**src/rtl/mpu_extern_packetizer.sv**
```systemverilog
// Host-side packetizer for the MPU external data service: descriptor to header/payload word stream,
// with load returns buffered in a response FIFO. Optional load watchdog: MPU_EXTERN_PKT_TIMEOUT_EN.
package pkg_tpu;
  localparam int WIDTH_DATA = 32;
  typedef logic [WIDTH_DATA-1:0] data_t;
endpackage

module mpu_extern_packetizer
  import pkg_tpu::*;
#(
  parameter int    RESP_DEPTH     = 16,
  parameter data_t INIT_TOKEN     = '0,
  parameter int    TIMEOUT_CYCLES = 1024
) (
  input  logic  clock,
  input  logic  reset,
  input  logic  I_Cmd_Valid,
  output logic  O_Cmd_Ready,
  input  logic  I_Cmd_Dir,
  input  data_t I_Cmd_Stride,
  input  data_t I_Cmd_Length,
  input  data_t I_Cmd_Base,
  input  logic  I_Wr_Valid,
  output logic  O_Wr_Ready,
  input  data_t I_Wr_Data,
  output logic  O_Rd_Valid,
  input  logic  I_Rd_Ready,
  output data_t O_Rd_Data,
  output logic  O_Req,
  output data_t O_Data,
  input  logic  I_Req,
  input  data_t I_Data,
  output logic  O_Busy,
  output logic  O_Done,
  output logic  O_Error
);

  typedef enum logic [2:0] {
    IDLE, H_INIT, H_STRIDE, H_LEN, H_BASE, ST_DATA, LD_DATA, DONE
  } state_t;

  localparam int             PTR_W      = $clog2(RESP_DEPTH);
  localparam logic [PTR_W:0] FULL_COUNT = (PTR_W + 1)'(RESP_DEPTH);

  state_t                state, state_next;
  logic                  dir_q;
  logic [WIDTH_DATA-2:0] stride_q;
  data_t                 length_q, base_q, count_q;
  logic                  error_q;
  data_t                 resp_mem [RESP_DEPTH];
  logic [PTR_W-1:0]      wr_ptr, rd_ptr;
  logic [PTR_W:0]        occupancy;

  logic cmd_accept, wr_fire, rd_return, fifo_empty, fifo_full;
  logic push, pop, overflow, last_word, timeout_hit;

  // The stride MSB position carries the direction bit in the header word.
  logic stride_msb_unused;
  assign stride_msb_unused = I_Cmd_Stride[WIDTH_DATA-1];

  assign fifo_empty  = (occupancy == '0);
  assign fifo_full   = (occupancy == FULL_COUNT);
  assign O_Cmd_Ready = (state == IDLE) && fifo_empty;
  assign cmd_accept  = I_Cmd_Valid && O_Cmd_Ready;
  assign wr_fire     = (state == ST_DATA) && I_Wr_Valid;
  assign rd_return   = (state == LD_DATA) && I_Req;
  assign pop         = !fifo_empty && I_Rd_Ready;
  // A simultaneous pop frees the slot, so a push into a full FIFO still lands.
  assign push        = rd_return && (!fifo_full || pop);
  assign overflow    = rd_return && fifo_full && !pop;
  assign last_word   = (count_q == length_q);

  assign O_Rd_Valid  = !fifo_empty;
  assign O_Rd_Data   = fifo_empty ? '0 : resp_mem[rd_ptr];
  assign O_Busy      = (state != IDLE);
  assign O_Done      = (state == DONE);
  assign O_Error     = error_q;

`ifdef MPU_EXTERN_PKT_TIMEOUT_EN
  logic [31:0] idle_cnt;

  // Held at zero outside LD_DATA, so it starts cleared on every entry.
  always_ff @(posedge clock) begin
    if (reset || (state != LD_DATA) || I_Req) idle_cnt <= '0;
    else                                      idle_cnt <= idle_cnt + 32'd1;
  end

  assign timeout_hit = (state == LD_DATA) && !I_Req && (idle_cnt == 32'(TIMEOUT_CYCLES - 1));
`else
  localparam int TIMEOUT_UNUSED = TIMEOUT_CYCLES;
  assign timeout_hit = 1'b0;
`endif

  // NOTE: sequential state uses non-blocking assignments so every flop samples pre-edge values.
  always_ff @(posedge clock) begin
    if (reset) state <= IDLE;
    else       state <= state_next;
  end

  // NOTE: every output of this block gets a default first, so no path can infer a latch.
  always_comb begin
    state_next = state;
    O_Req      = 1'b0;
    O_Data     = '0;
    O_Wr_Ready = 1'b0;
    unique case (state)
      IDLE: if (cmd_accept) state_next = H_INIT;
      H_INIT: begin
        O_Req      = 1'b1;
        O_Data     = INIT_TOKEN;
        state_next = H_STRIDE;
      end
      H_STRIDE: begin
        O_Req      = 1'b1;
        O_Data     = {dir_q, stride_q};
        state_next = H_LEN;
      end
      H_LEN: begin
        O_Req      = 1'b1;
        O_Data     = length_q;
        state_next = H_BASE;
      end
      H_BASE: begin
        O_Req      = 1'b1;
        O_Data     = base_q;
        state_next = dir_q ? LD_DATA : ST_DATA;
      end
      ST_DATA: begin
        O_Wr_Ready = 1'b1;
        O_Req      = I_Wr_Valid;
        if (I_Wr_Valid) O_Data = I_Wr_Data;
        if (wr_fire && last_word) state_next = DONE;
      end
      LD_DATA: if ((rd_return && last_word) || timeout_hit) state_next = DONE;
      DONE:    state_next = IDLE;
      default: state_next = IDLE;
    endcase
  end

  always_ff @(posedge clock) begin
    if (reset) begin
      dir_q     <= 1'b0;
      stride_q  <= '0;
      length_q  <= '0;
      base_q    <= '0;
      count_q   <= '0;
      error_q   <= 1'b0;
      wr_ptr    <= '0;
      rd_ptr    <= '0;
      occupancy <= '0;
    end else begin
      if (cmd_accept) begin
        dir_q    <= I_Cmd_Dir;
        stride_q <= I_Cmd_Stride[WIDTH_DATA-2:0];
        length_q <= I_Cmd_Length;
        base_q   <= I_Cmd_Base;
        count_q  <= '0;
        error_q  <= 1'b0;
      end else begin
        // Dropped load words still count, so a transfer always ends after Length+1 returns.
        if (wr_fire || rd_return)    count_q <= count_q + data_t'(1);
        if (overflow || timeout_hit) error_q <= 1'b1;
      end
      if (push) wr_ptr <= wr_ptr + PTR_W'(1);
      if (pop)  rd_ptr <= rd_ptr + PTR_W'(1);
      unique case ({push, pop})
        2'b10:   occupancy <= occupancy + (PTR_W + 1)'(1);
        2'b01:   occupancy <= occupancy - (PTR_W + 1)'(1);
        default: occupancy <= occupancy;
      endcase
    end
  end

  // NOTE: the storage array has no reset; the pointers and occupancy define which entries are valid.
  always_ff @(posedge clock) begin
    if (push) resp_mem[wr_ptr] <= I_Data;
  end

endmodule

```
**config.mk**
```make
export PLATFORM = asap7
export DESIGN_NAME = mpu_extern_packetizer
export DESIGN_NICKNAME = d
export VERILOG_FILES = /design/src/rtl/mpu_extern_packetizer.sv
export SDC_FILE = /design/constraint.sdc
export NUM_CORES = 1
export LEC_CHECK = 0
export CAP_MARGIN = 20
export CORE_MARGIN = 2
export CORE_UTILIZATION = 55
export CORNER = BC
export CTS_CLUSTER_DIAMETER = 15
export DETAILED_ROUTE_END_ITERATION = 10
export DONT_BUFFER_PORTS = 1
export PLACE_DENSITY = 0.81
export SLEW_MARGIN = 20
export SYNTH_ARGS = -nofsm -noshare
export SYNTH_HDL_FRONTEND = slang
export SYNTH_SLANG_ARGS = --single-unit
```
**constraint.sdc**
```tcl
# times in ps, capacitances in fF
create_clock -name clock -period 377 [get_ports clock]
set_input_delay 18.85 -clock clock [delete_from_list [all_inputs] [get_ports clock]]
set_output_delay 18.85 -clock clock [all_outputs]
set_load 5 [all_outputs]
```
==> out/summary.txt, run 1 <==
status: finished, final reports clean
Ports: 238
Worst Setup Start Kind: flip-flop
top cell type's share of synthesized area: 0.423
Cell Rows: 105
Cell Chain, Critical Path: BUFx24, OA211x2, OR3x1, AND3x1, OA21x2
DRC errors left: 0
P&R area growth vs syn: 12.2%
Seq/Total Area, Yosys: 0.423
reg2reg start: state[2]
die area: 1070 µm²
Final Skew: 7.90 ps
largest cells by area after synthesis: DFFHQNx1 42%, AO21x1 11%, NOR2x1 10%
Synth area leader: DFFHQNx1
Overflow after GRT: 0
Syn Nets: 3786
# resized after CTS: 0
Nets: 4267
Seq. cell area: 193 µm²
H-tree lvl count: 2
layout cell share with drive strength beyond 1: 0.351
die width: 32.8 µm
clock root buffer: BUFx8
slew margin rel.: 0.278
Hold Startpoint: I_Data[14]
yosys warns: 1
Crit Path Class: flip-flop to output port
critical path fanouts, max: 76
Tcrit/Tclk final: 0.985
Antenna Cells: 0
flip-flop and latch count after synthesis: 661
RSZ-0062 raised after global routing: no
clock-pin slew on the worst setup and hold paths: 18 ps
Leak Pwr: 348 nW
CTS tree: built
setup TNS: 0 ps
final wirelength: 10600 µm
Unique masters post-synth: 35
gr usage total: 0.115
flop2flop setup slack: 63 ps
Pwr Density: 18200 nW/µm²
Filler Cell Count: 3739
R2R depth: 8
Slowest cell on crit path: DFFHQNx3
actual slew at the worst max-slew pin: 231 ps
Core Area: 813 µm²
VDD IR-drop max: 7030 µV
CTS Hold Buffers Added: 684
DIE HEIGHT: 32.8 µm
DRC marker count from the first detailed-route iteration: 886
Tmin final: 371 ps
Hold Path Stages: 4
DR pass1 iterations: 4
Final Setup Violations: 0
Clock Tree Buf Depth: 3
Vias: 33.3k
Placer Congestion: 0.585
max-cap violations: 0
area of the multi-input gates: 220 µm²
Main synth FF type: DFFHQNx1
Syn Inst Count: 3617
arrival time at the worst endpoint: 352 ps
vias in the first global route: 30.4k
Worst EP required: 358 ps
Routed Antenna Nets: 0
first-pass GRT wire length: 16200 µm
total CTS buffers: 36
clk sink count: 661
Avg Vias per Cell: 7.61
largest net degree at the start of global routing: 102
Final Hold Viols: 0
fin util: 0.628
Syn Std Cell Area: 455 µm²
routed len/inst: 2.43 µm
hpwl dp: 6000 µm
Starting Density: 0.560
PortBufs: 0
postcts setup bufs: 0
final max-slew violation count: 0
slowest stage delay, CP: 79 ps
syn_area_per_cell: 0.126 µm²
Hold Path Class: input port to flip-flop
crit end category: output port
f_max: 2690 MHz
worst skew pair latency: 74 ps
WHS: 1.35 ps
ys async rst share: 0
[cells in the final DEF (no fill, tap or decap), types with 6 or more instances in the layout]
cell type  netlist  final
AND2x2          29     29
AND3x1          98     94
AO21x1         550    550
AO222x2         32     32
BUFx16f          0     32
BUFx2          241    689
BUFx24           0      6
BUFx3           26     41
BUFx6f          22     32
DFFHQNx1       661    657
INVx1          351    348
NAND2x1        301    300
NOR2x1         518    518
OA211x2        364    364
OA21x2          67     67
OAI21x1         21     21
OR2x2           81     81
OR3x1          143    143
OR4x1           15     15
OR5x1            8      8
XOR2x2          34     34
[cell type report]
cell class	count	share of cell area
timing repair buffer	758	0.115
clock inverter	4	0.00157
multi-input combinational	2290	0.431
inverter	351	0.0301
sequential	661	0.378
tap	263	0.0150
clock buffer	56	0.0298
[cell usage after synthesis, drive strengths merged (2+ instances only)]
cell,count
AND2,30
AND3,98
AND4,3
AND5,2
AO21,550
AO22,4
AO222,32
AOI21,3
AOI211,2
BUF,315
DFFHQN,661
FA,2
INV,351
NAND2,301
NOR2,520
OA21,67
OA211,364
OAI21,21
OAI22,2
OR2,81
OR3,143
OR4,15
OR5,8
XNOR2,5
XOR2,34
[worst max-delay path, delay by kind of cell, from the launching register on]
family / cells / cell delay (ps)
buf+inv: 1 / 38
flops: 1 / 79
compound gates: 2 / 74
simple gates: 2 / 38
[state kept, by name, summed over array words and instances (netlist names), named ones only]
name	flops
resp_mem	512
count_q	32
rd_ptr	4
state	3
stride_q	31
dir_q	1
base_q	32
occupancy	5
length_q	32
wr_ptr	4
O_Error	1
[kinds of logic (layout without fill, tap and decap cells)]
kind of cell               Yosys count  after routing  share of synthesized area
AOI/OAI and AO/OA                 1047           1047                      0.236
xor gates and xnor gates            39             39                     0.0137
adders and majority gates            2              2                   0.000897
buffers and inverters              666           1169                     0.0930
DFF                                661            661                      0.423
and+or+nand+nor                   1202           1202                      0.233
[worst paths after layout]
kind | end
worst max register to register | resp_mem[13][31]
worst max-delay path | O_Rd_Data[30]
worst min register to register | flip-flop
worst min-delay path | resp_mem[4][14]
[through the flow]
stage | std cells | total power [W] | setup WS, ps | instance area [µm²]
final | 4383 | 0.00929 | 5.73 | 511
after global routing | 4383 | 0.00949 | 0.608 | 511
after CTS | 4383 | 0.00918 | 34.7 | 511
after detailed placement | 3639 | 0.00665 | 74.3 | 445
after global placement | 3639 | 0.00663 | 74.8 | 445
after floorplan | 3617 | 0.00634 | 97.5 | 455
[where the power goes]
| group | switching, W | internal [W] | total, W |
|---|---|---|---|
| sequential | 0.000216 | 0.00310 | 0.00332 |
| combinational | 0.00180 | 0.00207 | 0.00387 |
| clock | 0.000959 | 0.00115 | 0.00211 |
| total | 0.00297 | 0.00632 | 0.00929 |
[metal layers]
metal	vias up	wire, µm	track usage	share of wire
M7	-	1	0	0.000094
M4	374	1300	0.0359	0.12
M3	2261	5320	0.247	0.50
M6	2	0	0	0
M5	4	442	0.0304	0.042
M1	13000	-	-	-
M2	17700	3560	0.244	0.33
No activity file was read; power rests on OpenSTA's default activity.
==> inputs of run 2 (changes only) <==
--- a/config.mk
+++ b/config.mk
@@ -12,6 +12,7 @@
 export CTS_CLUSTER_DIAMETER = 15
 export DETAILED_ROUTE_END_ITERATION = 10
 export DONT_BUFFER_PORTS = 1
+export HOLD_SLACK_MARGIN = 8.0
 export PLACE_DENSITY = 0.81
 export SLEW_MARGIN = 20
 export SYNTH_ARGS = -nofsm -noshare
==> run 2 against run 1 <==
Effect of this change: fmax is 0.36% higher; critical path depth stayed put; sequential share of layout area is 0.29 points lower; via count is 1.2% higher.
==> out/summary.txt, run 2 (synthesized netlist as in run 1, its figures left out) <==
f_max: 2700 MHz (was 2690 MHz)
final wirelength: 10800 µm (was 10600 µm)
Clock Tree Buf Depth: 3 (unchanged)
actual slew at the worst max-slew pin: 248 ps (was 231 ps)
flop2flop setup slack: 51 ps (was 63 ps)
Final Setup Violations: 0 (unchanged)
Hold Path Class: input port to flip-flop (unchanged)
slowest stage delay, CP: 78 ps (was 79 ps)
die area: 1070 µm² (unchanged)
Cell Rows: 105 (unchanged)
R2R depth: 8 (unchanged)
Final Hold Viols: 0 (unchanged)
Overflow after GRT: 0 (unchanged)
Leak Pwr: 351 nW (was 348 nW)
Cell Chain, Critical Path: BUFx24, OA211x2, OR3x1, AND3x1, OA21x2 (unchanged)
Routed Antenna Nets: 0 (unchanged)
total CTS buffers: 36 (unchanged)
Hold Startpoint: I_Req (was I_Data[14])
max-cap violations: 0 (unchanged)
Tcrit/Tclk final: 0.981 (was 0.985)
CP delay by family, top: flip-flops (unchanged)
first-pass GRT wire length: 16400 µm (was 16200 µm)
Core Area: 813 µm² (unchanged)
max reg flops: 512 (unchanged)
die width: 32.8 µm (unchanged)
P&R area growth vs syn: 13.1% (was 12.2%)
crit end category: output port (unchanged)
Power, Total: 0.00938 W (was 0.00929 W)
VDD IR-drop max: 7750 µV (was 7030 µV)
H-tree lvl count: 2 (unchanged)
clock root buffer: BUFx8 (unchanged)
Crit Path Class: flip-flop to output port (unchanged)
hpwl dp: 6000 µm (unchanged)
Final Skew: 7.43 ps (was 7.90 ps)
Vias: 33.8k (was 33.3k)
Hold Path Stages: 5 (was 4)
slew margin rel.: 0.226 (was 0.278)
routed len/inst: 2.44 µm (was 2.43 µm)
Starting Density: 0.560 (unchanged)
most common cell after layout, fill and taps aside: BUFx2 (unchanged)
status: finished, final reports clean (unchanged)
Worst EP required: 358 ps (about the same)
Ports: 238 (unchanged)
DRC marker count from the first detailed-route iteration: 861 (was 886)
arrival time at the worst endpoint: 351 ps (was 352 ps)
Tmin final: 370 ps (was 371 ps)
RSZ-0062 raised after global routing: no (unchanged)
Pwr Density: 18200 nW/µm² (about the same)
DR pass1 iterations: 7 (was 4)
critical path fanouts, max: 76 (unchanged)
Placer Congestion: 0.585 (unchanged)
largest net degree at the start of global routing: 102 (unchanged)
final max-slew violation count: 0 (unchanged)
layout cell share with drive strength beyond 1: 0.360 (was 0.351)
Slowest cell on crit path: DFFHQNx3 (unchanged)
gr usage total: 0.117 (was 0.115)
worst skew pair latency: 74 ps (about the same)
Avg Vias per Cell: 7.61 (about the same)
DIE HEIGHT: 32.8 µm (unchanged)
clock-pin slew on the worst setup and hold paths: 16 ps (was 18 ps)
Antenna Cells: 0 (unchanged)
PortBufs: 0 (unchanged)
CTS tree: built (unchanged)
setup TNS: 0 ps (unchanged)
reg2reg start: state[2] (unchanged)
vias in the first global route: 30.8k (was 30.4k)
clk sink count: 661 (unchanged)
most frequent cells in the layout: 744 x BUFx2, 657 x DFFHQNx1, 550 x AO21x1, 518 x NOR2x1, 364 x OA211x2 (was 689 x BUFx2, 657 x DFFHQNx1, 550 x AO21x1, 518 x NOR2x1, 364 x OA211x2)
Worst Setup Start Kind: flip-flop (unchanged)
DRC errors left: 0 (unchanged)
Nets: 4322 (was 4267)
Biggest register: resp_mem (unchanged)
CP Depth: 5 (unchanged)
Critical path buffers and inverters: 1 (unchanged)
## run 2: cell count changes in the layout (fill, tap and decap cells not counted)
cell,change
BUFx2,+55
## run 2: through the flow
stage | setup WS (ps) | hold WS (ps) | instances | utilization | cell area, µm²
after detailed placement | 74.3 | 24.1 | 3639 | 0.547 | 445
after floorplan | 97.5 | 22.4 | 3617 | - | 455
after global placement | 74.8 | 23.9 | 3639 | 0.547 | 445
after CTS | 34.7 | 8.04 | 4438 | 0.633 | 515
final | 7.07 | 11.4 | 4438 | 0.633 | 515
after global routing | 6.64 | 9.83 | 4438 | 0.633 | 515
## run 2: what timing repair did
item	4_1_cts	5_1_grt
hold buffers	739	0
resized for setup	0	0
setup endpoints to repair	0	0
hold endpoints to repair	639	0
setup buffers	0	0
## run 2: worst min-delay path: stages
cell     delay [ps]
BUFx2            14
AND2x2           17
NAND2x1          10
AO211x2          23
AND3x1           14
## run 2: power by group
group	switching (W)	leakage (nW)	internal, W
logic	0.00183	247	0.00213
registers	0.000215	89.2	0.00311
clock network	0.000957	15.6	0.00115
total	0.00300	351	0.00638
## run 2: routing by layer
metal  track usage  routed length [µm]  up-vias
M7               0                   0        -
M6               0                   0        0
M5          0.0317                 451        8
M4          0.0336                1300      365
M3           0.253                5460     2359
M2           0.249                3630    17900
M1               -                   -    13100
## run 2: area by class of cell
type                            instances  area (µm²)
Inverter                              351        15.4
Fill cell                            3699         298
Sequential cell                       661         193
Clock inverter                          4       0.802
Timing Repair Buffer                  813        62.6
Multi-Input combinational cell       2290         220
Clock buffer                           56        15.2
Tap cell                              263        7.67
## run 2: final timing paths
kind	to
worst max-delay path	O_Rd_Data[30]
worst min-delay path	count_q[1]
worst max register to register	resp_mem[13][0]
worst min register to register	flip-flop
